### src/rtl/hsv2rgb.sv
// Four-stage HSV-to-RGB pixel converter, one pixel per clock, fixed latency.
// Video timing flags ride alongside the data in a matching shift register.
module hsv2rgb #(
  parameter int LATENCY = 4
) (
  input  logic        clk,
  input  logic        rst_n,
  input  logic        hsv_valid,
  input  logic [23:0] hsv_in,
  input  logic        hsync_in,
  input  logic        vsync_in,
  input  logic        blank_in,
  output logic        rgb_valid,
  output logic [23:0] rgb_out,
  output logic        hsync_out,
  output logic        vsync_out,
  output logic        blank_out
);

  typedef struct packed {
    logic vld;
    logic hs;
    logic vs;
    logic bl;
  } flags_t;

  typedef struct packed {
    logic [7:0] s;
    logic [7:0] v;
    logic [7:0] rem;
    logic [2:0] region;
    logic       s_zero;
  } s1_t;

  typedef struct packed {
    logic [7:0] v;
    logic [7:0] p;
    logic [7:0] a;
    logic [7:0] b;
    logic [2:0] region;
    logic       s_zero;
  } s2_t;

  typedef struct packed {
    logic [7:0] v;
    logic [7:0] p;
    logic [7:0] q;
    logic [7:0] t;
    logic [2:0] region;
    logic       s_zero;
  } s3_t;

  // Upper byte of an 8x8 unsigned product, truncated.
  function automatic logic [7:0] mul_hi(input logic [7:0] x, input logic [7:0] y);
    return 8'(({8'd0, x} * {8'd0, y}) >> 8);
  endfunction

  flags_t               flg_in;
  flags_t [LATENCY:1]   vld_pipe;

  assign flg_in = {hsv_valid, hsync_in, vsync_in, blank_in};
  assign {rgb_valid, hsync_out, vsync_out, blank_out} = vld_pipe[LATENCY];

  always_ff @(posedge clk or negedge rst_n) begin
    if (!rst_n) vld_pipe <= '0;
    else        vld_pipe <= {vld_pipe[LATENCY-1:1], flg_in};
  end

  // Stage 1: hue sector by compare chain, offset within sector scaled by 6.
  logic [7:0] h, h_base, h_off, rem;
  logic [2:0] region;
  s1_t        s1_d, s1_q;

  always_comb begin
    h      = hsv_in[23:16];
    region = 3'd0;
    h_base = 8'd0;
    if      (h >= 8'd215) begin region = 3'd5; h_base = 8'd215; end
    else if (h >= 8'd172) begin region = 3'd4; h_base = 8'd172; end
    else if (h >= 8'd129) begin region = 3'd3; h_base = 8'd129; end
    else if (h >= 8'd86)  begin region = 3'd2; h_base = 8'd86;  end
    else if (h >= 8'd43)  begin region = 3'd1; h_base = 8'd43;  end
    h_off = h - h_base;
    rem   = (h_off << 2) + (h_off << 1);
    s1_d  = '{s: hsv_in[15:8], v: hsv_in[7:0], rem: rem, region: region,
              s_zero: (hsv_in[15:8] == 8'd0)};
  end

  // Stage 2: first-level products.
  s2_t s2_d, s2_q;

  always_comb begin
    s2_d = '{v: s1_q.v,
             p: mul_hi(s1_q.v, 8'd255 - s1_q.s),
             a: mul_hi(s1_q.s, s1_q.rem),
             b: mul_hi(s1_q.s, 8'd255 - s1_q.rem),
             region: s1_q.region, s_zero: s1_q.s_zero};
  end

  // Stage 3: falling (q) and rising (t) channel values.
  s3_t s3_d, s3_q;

  always_comb begin
    s3_d = '{v: s2_q.v, p: s2_q.p,
             q: mul_hi(s2_q.v, 8'd255 - s2_q.a),
             t: mul_hi(s2_q.v, 8'd255 - s2_q.b),
             region: s2_q.region, s_zero: s2_q.s_zero};
  end

  // Stage 4: sector mux; zero saturation forces grey.
  logic [23:0] rgb_d;

  always_comb begin
    rgb_d = {s3_q.v, s3_q.t, s3_q.p};
    if (s3_q.s_zero) rgb_d = {s3_q.v, s3_q.v, s3_q.v};
    else begin
      case (s3_q.region)
        3'd0:    rgb_d = {s3_q.v, s3_q.t, s3_q.p};
        3'd1:    rgb_d = {s3_q.q, s3_q.v, s3_q.p};
        3'd2:    rgb_d = {s3_q.p, s3_q.v, s3_q.t};
        3'd3:    rgb_d = {s3_q.p, s3_q.q, s3_q.v};
        3'd4:    rgb_d = {s3_q.t, s3_q.p, s3_q.v};
        default: rgb_d = {s3_q.v, s3_q.p, s3_q.q};
      endcase
    end
  end

  always_ff @(posedge clk or negedge rst_n) begin
    if (!rst_n) begin
      s1_q    <= '0;
      s2_q    <= '0;
      s3_q    <= '0;
      rgb_out <= '0;
    end else begin
      s1_q    <= s1_d;
      s2_q    <= s2_d;
      s3_q    <= s3_d;
      rgb_out <= rgb_d;
    end
  end

endmodule

### config.mk
export PLATFORM = ihp-sg13g2
export DESIGN_NAME = hsv2rgb
export DESIGN_NICKNAME = d
export VERILOG_FILES = /design/src/rtl/hsv2rgb.sv
export SDC_FILE = /design/constraint.sdc
export NUM_CORES = 1
export LEC_CHECK = 0
export BUFFER_PORTS_ARGS = -buffer_cell sg13g2_buf_2
export CAP_MARGIN = 40
export CORE_MARGIN = 20
export CORE_UTILIZATION = 57
export CTS_CLUSTER_DIAMETER = 40
export DETAILED_ROUTE_END_ITERATION = 10
export GPL_ROUTABILITY_DRIVEN = 0
export MAX_ROUTING_LAYER = Metal4
export PLACE_DENSITY_LB_ADDON = 0.2
export SETUP_SLACK_MARGIN = 0.1
export SLEW_MARGIN = 5
export SYNTH_ARGS = -nofsm -noshare
export SYNTH_HDL_FRONTEND = slang
export SYNTH_SLANG_ARGS = --single-unit
### constraint.sdc
create_clock -name clk -period 3.2 [get_ports clk]
set_input_delay 0.32 -clock clk [delete_from_list [all_inputs] [get_ports clk]]
set_output_delay 0.32 -clock clk [all_outputs]
set_load 0.03 [all_outputs]
==> results.cfg, run 1 <==
[outcome]
status = finished with violations
failed_checks = max-fanout violations

[worst_setup_path]
cp-startpoint = s1_q[21]
rrSetupSlack_ns = 0.28
crit_fanout = 7
rr_startpoint = s1_q[21]
start_kind = flop
crit_type = flop to flop
worstPathArrival_ns = 3.17
worstSetupEndpointType = flop
required_ns = 3.44

[yosys]
synth_warnings = 1
synth_fp_nets = 2507
synth_most_common_cell = xnor2_1
synth_commonest_cells = xnor2_1, nor2_1, nand2_1
synth.yosys.seq_area_share = 0.223
synth.distinct_cells = 41
synth_top_area_frac = 0.223
synth.avg_cell_area_um2 = 12.3
synthCells = 2477
synth_flop_cell = dfrbpq_1
synth_seq_cells = 139
synth.cell_area_mm2 = 0.0305
synth.area.top_cells = dfrbpq_1, xnor2_1, nor2_1
synth_top_area_cell = dfrbpq_1

[floorplanning]
die_w_um = 271
taps = 0
die-area_mm2 = 0.0737
io_pins = 58
die_y_um = 271
core_region_area_mm2 = 0.0524
start_util = 0.583
placementRows = 60

[grt]
overflow = 0
grt_pass1_wl_mm = 90.5
first_global_vias = 15200
grt_start_max_net_pins = 17
grt.total_usage = 0.136
antenna_found_initial = 0

[placed_design]
portBuffers = 57
hpwl_mm = 44.8

[cts]
cts_root_buf = buf_8
clk_pin_slew_ns = 0.03
insertion_delay_ns = 0.38
cts_max_level = 5
cts_buffer_depth = 3
numCtsBuffers = 49
cts_sinks = 139
cts_tree = done

[sta]
setup_violations = 0
drv_fanout = 1
maxSlewHeadroom = 0.775
period_share = 0.913
fmax_ghz = 0.342
finalCriticalPeriod_ns = 2.92
clock_skew_ns = 0.0196
rsz0062_at_grt = true
hold_viol_final = 0
tns_ns = 0
finalMaxSlewViolations = 0
worst_slew_pin_slew_ns = 0.563

[route]
vias_per_cell = 6.27
routed_wl_mm = 57.3
firstDrtPassIters = 4
drtAntennaViolNets = 0
wl_per_cell_um = 22.1
drc = 0
first_iter_violations = 1008
num_vias = 16200

[worst_hold_path]
hp-class = input port to flop
hp-start = hsv_in[4]

[cells_and_area]
final_util = 0.615
area_growth_pct = 5.55
layout-drive-gt1-share = 0.0922
nets = 2612
diodes = 0

[flow_run]
maxCapViolations = 0
stage by stage:
stage	setup WS (ns)	hold WS, ns	instances	area (um2)
after floorplan	0.499	0.184	2477	30500
after global placement	0.255	0.184	2461	29700
after detailed placement	0.116	0.184	2461	29700
after CTS	0.122	0.000834	2522	31300
after global routing	0.0727	0.00317	2591	32200
final	0.278	0.0501	2591	32200
final timing paths:
kind | to | cells past startpoint
min in group asynchronous | s1_q[24] | 1
max in group asynchronous | vld_pipe[4] | 5
setup / recovery | s2_q[25] | 19
setup reg to reg | s2_q[25] | 19
hold / removal | s1_q[16] | 1
hold reg to reg | s3_q[23] | 0
cell usage in the layout, fill, tap and decap left out, types with 19 or more instances in the layout:
master,synthesis,final
xnor2_1,307,307
or2_1,48,48
buf_1,134,160
a21o_1,55,55
o21ai_1,217,217
mux2_1,27,26
nand2_1,269,265
nor2b_2,22,34
nor2b_1,145,133
a21oi_1,160,159
a22oi_1,66,66
buf_8,25,37
nor2_1,281,279
inv_1,64,75
a221oi_1,47,47
xor2_1,80,80
nand2b_1,102,97
buf_2,39,92
nor3_1,39,38
and2_1,52,52
dfrbpq_1,139,126
dlygate4sd3_1,0,19
nand3_1,42,42
worst max-delay path, cell delays in order, from the launching register on:
cell and delay, ns:
dfrbpq_2 0.23, buf_2 0.13, nand2b_1 0.16, xnor2_1 0.15, nor3_1 0.13, or3_2 0.18
a22oi_1 0.09, or4_1 0.27, nand4_1 0.08, nand3b_1 0.16, nor3_1 0.13, a21oi_1 0.09
a21o_2 0.17, o21ai_1 0.14, o21ai_1 0.13, nand2b_2 0.08, a21o_1 0.12, o21ai_1 0.05
a221oi_1 0.17, xnor2_1 0.12
cell families after synthesis:
logic type,share of synthesized area
simple gates,0.298
compound gates,0.184
xor+xnor,0.184
buf+inv,0.0948
flops,0.223
mux,0.0161
flip-flops by register name (all words and copies together), names as in the netlist:
name / flops
vsync_out: 1
s3_q: 36
rgb_valid: 1
hsync_out: 1
vld_pipe: 12
s2_q: 36
rgb_out: 24
s1_q: 27
blank_out: 1
metal layers:
| metal | up-vias | routed length (um) | GRT usage |
|---|---|---|---|
| Metal1 | 8459 | - | - |
| Metal2 | 7184 | 31000 | 0.255 |
| Metal3 | 593 | 23300 | 0.148 |
| Metal4 | 0 | 3000 | 0.00188 |
| Metal5 | - | 0 | - |
layout make-up:
class	count	area, um2
multi-input cells	2040	20900
fillers	2839	20100
flip-flops and latches	139	6830
repair buffers	281	2490
clock buffers	49	1500
inverters	71	403
clock inverters	11	59.9
repair_timing:
action | in CTS | in global routing
setup buffers | 1 | 50
pin swaps | 0 | 43
hold buffers | 0 | 19
endpoints found under the setup margin | 2 | 14
hold endpoints to repair | 0 | 19
resized for setup | 0 | 65
Power of run 1 is not shown: default switching activity piles up to over one toggle a cycle in this logic, so the estimate is an artifact.
==> run 2: changes to the inputs <==
- RECOVER_POWER: unset -> 25
==> results.cfg, run 2 (synthesis results as in run 1) <==
[outcome]
status = finished with violations
failed_checks = max-fanout violations

[grt]
first_global_vias = 15200
overflow = 0
grt.total_usage = 0.136
grt_start_max_net_pins = 17
grt_pass1_wl_mm = 90.5
antenna_found_initial = 0

[worst_hold_path]
hold_depth = 1
hold_end = s1_q[16]
hp-class = input port to flop
hp-start = hsv_in[4]

[route]
top_layer = Metal4
drtAntennaViolNets = 0
routed_wl_mm = 57.3
first_iter_violations = 984
num_vias = 16200
drc = 0
wl_per_cell_um = 22.1
route.metal4.wl_mm = 2.97
firstDrtPassIters = 5
dr_wl_metal3_mm = 23.4
wl_metal2_mm = 31.0
vias_per_cell = 6.26

[floorplanning]
die_y_um = 271
taps = 0
io_pins = 58
core_region_area_mm2 = 0.0524
start_util = 0.583
die_w_um = 271
die-area_mm2 = 0.0737
placementRows = 60

[cells_and_area]
final_util = 0.615
top_regs = s2_q: 36 flops, s3_q: 36 flops, s1_q: 27 flops
layout_common_cells = xnor2_1, nor2_1, nand2_1
final_common_cell = xnor2_1
nets = 2612
final-seq-area_mm2 = 0.00683
fill_cells = 2850
area_growth_pct = 5.48
layout-drive-gt1-share = 0.0880
diodes = 0
multiInputGateArea_mm2 = 0.0209

[cts]
cts_root_buf = buf_8
cts_buffer_depth = 3
cts_sinks = 139
clk_pin_slew_ns = 0.03
numCtsBuffers = 49
cts_tree = done
cts_max_level = 5
insertion_delay_ns = 0.38

[worst_setup_path]
crit_slowest_cell = dfrbpq_1
rrSetupSlack_ns = 0.25
crit_chain = buf_2 > nor2b_2 > a21o_1 > a21oi_1 > or3_2 > and4_1 > or4_1 > nand4_1 > nand3b_1 > nor3_1 > a21oi_1 > a21o_2 > o21ai_1 > o21ai_1 > nand2b_2 > a21o_1 > o21ai_1 > a221oi_1 > xnor2_1
rr_startpoint = s1_q[12]
cpMostUsedCell = o21ai_1
start_kind = flop
slowest_delay_ns = 0.25
required_ns = 3.44
worstPathArrival_ns = 3.20
rr_endpoint = s2_q[25]
crit_type = flop to flop
worstSetupEndpointType = flop
worstRegToRegCells = 19
crit_fanout = 7

[sta]
period_share = 0.923
clock_skew_ns = 0.0204
fmax_ghz = 0.339
setup_violations = 0
maxSlewHeadroom = 0.779
finalCriticalPeriod_ns = 2.95
timing.hold.ws_ns = 0.0581
drv_fanout = 1
rsz0062_at_grt = true
hold_viol_final = 0
tns_ns = 0
worst_slew_pin_slew_ns = 0.554
finalMaxSlewViolations = 0

[flow_run]
maxCapViolations = 0

[placed_design]
portBuffers = 57
hpwl_mm = 44.8
run 2: cell types whose count changed in the layout (fill, tap and decap cells not counted):
cell | before | now
buf_1 | 160 | 169
buf_2 | 92 | 83
dfrbpq_1 | 126 | 128
dfrbpq_2 | 13 | 11
run 2: final cells by class:
cell class | instances | area share
clock buffer | 49 | 0.0467
clock inverter | 11 | 0.00186
inverter | 71 | 0.0125
multi-input combinational | 2040 | 0.650
sequential | 139 | 0.212
timing repair buffer | 281 | 0.0768
run 2: routing by layer:
metal	GRT usage	vias up
Metal1	-	8461
Metal2	0.255	7197
Metal3	0.148	564
Metal5	-	-
Metal4	0.00188	0
run 2: timing repair:
item                                   CTS  global route
setup buffers                            1            50
pin swaps                                0            43
endpoints found under the hold margin    0            19
resized for setup                        0            65
setup endpoints to repair                2            14
gates cloned                             0             0
hold buffers                             0            19
run 2: per-stage QoR:
stage / cell area, um2 / instances / setup slack (ns)
after floorplan: 30500 / 2477 / 0.499
after global placement: 29700 / 2461 / 0.255
after detailed placement: 29700 / 2461 / 0.116
after CTS: 31300 / 2522 / 0.122
after global routing: 32200 / 2591 / 0.0446
final: 32200 / 2591 / 0.246
run 2: worst max-delay path by stage:
stage             start  endpoint  slack [ns]
2_1_floorplan  s1_q[14]  s2_q[25]        0.50
3_3_place_gp   s1_q[25]  s2_q[25]        0.25
3_5_place_dp   s1_q[23]  s2_q[17]        0.12
4_1_cts        s1_q[12]  s2_q[25]        0.12
5_1_grt        s1_q[12]  s2_q[25]        0.04
6_report       s1_q[12]  s2_q[25]        0.25
run 2: critical path: cells and delay by family (launching register included):
kind | cells | cell delay (ns)
AOI/OAI and AO/OA | 9 | 1.12
DFF | 1 | 0.25
buffers and inverters | 1 | 0.15
xor gates and xnor gates | 1 | 0.12
and+or+nand+nor | 8 | 1.18
Power of run 2 is left out for the same reason.
==> run 3: changes to the inputs <==
- CELL_PAD_IN_SITES_DETAIL_PLACEMENT: unset -> 0
- CELL_PAD_IN_SITES_GLOBAL_PLACEMENT: unset -> 1
- CORE_UTILIZATION: 57 -> 50
- PLACE_DENSITY_LB_ADDON: 0.2 -> 0.15
==> results.cfg, run 3 (synthesis results as in run 1) <==
[route]
drtAntennaViolNets = 0
wl_per_cell_um = 22.7
num_vias = 16200
firstDrtPassIters = 5
routed_wl_mm = 59.2
vias_per_cell = 6.21
drc = 0
first_iter_violations = 956

[sta]
rsz0062_at_grt = true
period_share = 0.919
tns_ns = 0
hold_viol_final = 0
maxSlewHeadroom = 0.787
setup_violations = 0
finalMaxSlewViolations = 0
drv_fanout = 1
clock_skew_ns = 0.0220
worst_slew_pin_slew_ns = 0.534
fmax_ghz = 0.340
finalCriticalPeriod_ns = 2.94

[worst_setup_path]
required_ns = 3.43
worstPathArrival_ns = 3.17
crit_slowest_cell = dfrbpq_1
rrSetupSlack_ns = 0.26
rr_endpoint = s2_q[11]
slowest_delay_ns = 0.28
worstSetupEndpointType = flop
crit_fanout = 8
crit_type = flop to flop
crit_chain = buf_1 > nor2b_2 > xnor2_1 > xnor2_1 > buf_2 > mux2_1 > nor2b_1 > nor3_1 > nand3_1 > nand3_1 > nand3b_1 > a21oi_1 > a21oi_2 > a221oi_1 > o21ai_1 > a22oi_1 > or4_1 > o21ai_1 > o21ai_1 > nand3_1
rr_startpoint = s1_q[6]
start_kind = flop
worstRegToRegCells = 20

[cells_and_area]
top_regs = s2_q: 36 flops, s3_q: 36 flops, s1_q: 27 flops
layout_common_cells = xnor2_1, nor2_1, nand2_1
multiInputGateArea_mm2 = 0.0209
area_growth_pct = 5.88
layout-drive-gt1-share = 0.0880
final_common_cell = xnor2_1
final-seq-area_mm2 = 0.00683
diodes = 0
nets = 2634
fill_cells = 3563

[cts]
cts_tree = done
cts_max_level = 5
numCtsBuffers = 49
cts_sinks = 139
clk_pin_slew_ns = 0.03
cts_buffer_depth = 3
insertion_delay_ns = 0.37
cts_root_buf = buf_8

[grt]
first_global_vias = 15400
grt_start_max_net_pins = 17
grtUsagemetal2 = 0.230
antenna_found_initial = 0
grt.total_usage = 0.126
top_usage_layer = Metal2
globalRoutemetal4Util = 0.000998
grt_pass1_wl_mm = 92.5
overflow = 0
grt_use_metal3 = 0.143

[floorplanning]
die_y_um = 287
taps = 0
die_w_um = 287
start_util = 0.511
die-area_mm2 = 0.0824
io_pins = 58
core_region_area_mm2 = 0.0597
placementRows = 64

[worst_hold_path]
hold_depth = 1
hp-start = hsv_in[9]
hp-class = input port to flop
hold_end = s1_q[21]

[outcome]
status = finished with violations
failed_checks = max-fanout violations

[placed_design]
portBuffers = 57
hpwl_mm = 47.0

[flow_run]
maxCapViolations = 0
-- run 3: final cells by class --
type,count,area share
clock buffers,49,0.0465
clock inverters,11,0.00185
inverters,71,0.0125
multi-input cells,2040,0.647
flip-flops and latches,139,0.211
repair buffers,303,0.0805
-- run 3: what timing repair did --
| item | CTS | global route |
|---|---|---|
| endpoints found under the hold margin | 4 | 11 |
| setup buffers | 0 | 56 |
| setup endpoints to repair | 1 | 15 |
| gates resized for setup | 0 | 56 |
| pin swaps | 1 | 49 |
| hold buffers | 4 | 11 |
-- run 3: worst max-delay path: cells and delay by family, from the launching register on --
| kind | cells | cell delay [ns] |
|---|---|---|
| compound gates | 7 | 0.89 |
| xor+xnor | 2 | 0.27 |
| buf+inv | 2 | 0.30 |
| flops | 1 | 0.28 |
| mux | 1 | 0.19 |
| simple gates | 8 | 0.87 |
-- run 3: per-stage QoR --
step            util  setup WS [ns]  cell area, um2  hold WS (ns)  cells
3_5_place_dp   0.501          0.112           29900         0.184   2482
5_1_grt        0.541         0.0278           32300        0.0435   2613
6_report       0.541          0.260           32300        0.0598   2613
2_1_floorplan      -          0.499           30500         0.184   2477
3_3_place_gp   0.501          0.179           29900         0.184   2482
4_1_cts        0.528          0.102           31500       0.00184   2546
-- run 3: worst max-delay path by stage --
stage               slack [ns]  depth (start not counted)  endpoint  startpoint
finish                    0.26                         20  s2_q[11]     s1_q[6]
global route              0.03                         19  s2_q[11]    s1_q[25]
CTS                       0.10                         18  s2_q[25]    s1_q[14]
detailed placement        0.11                         18  s2_q[25]    s1_q[14]
global placement          0.18                         18  s2_q[25]    s1_q[12]
floorplan                 0.50                         21  s2_q[25]    s1_q[14]
-- run 3: layer usage --
metal,wire length (um),share of wire
Metal2,32300,0.55
Metal3,24800,0.42
Metal4,2070,0.035
Metal5,0,0
Power of run 3 is left out for the same reason.
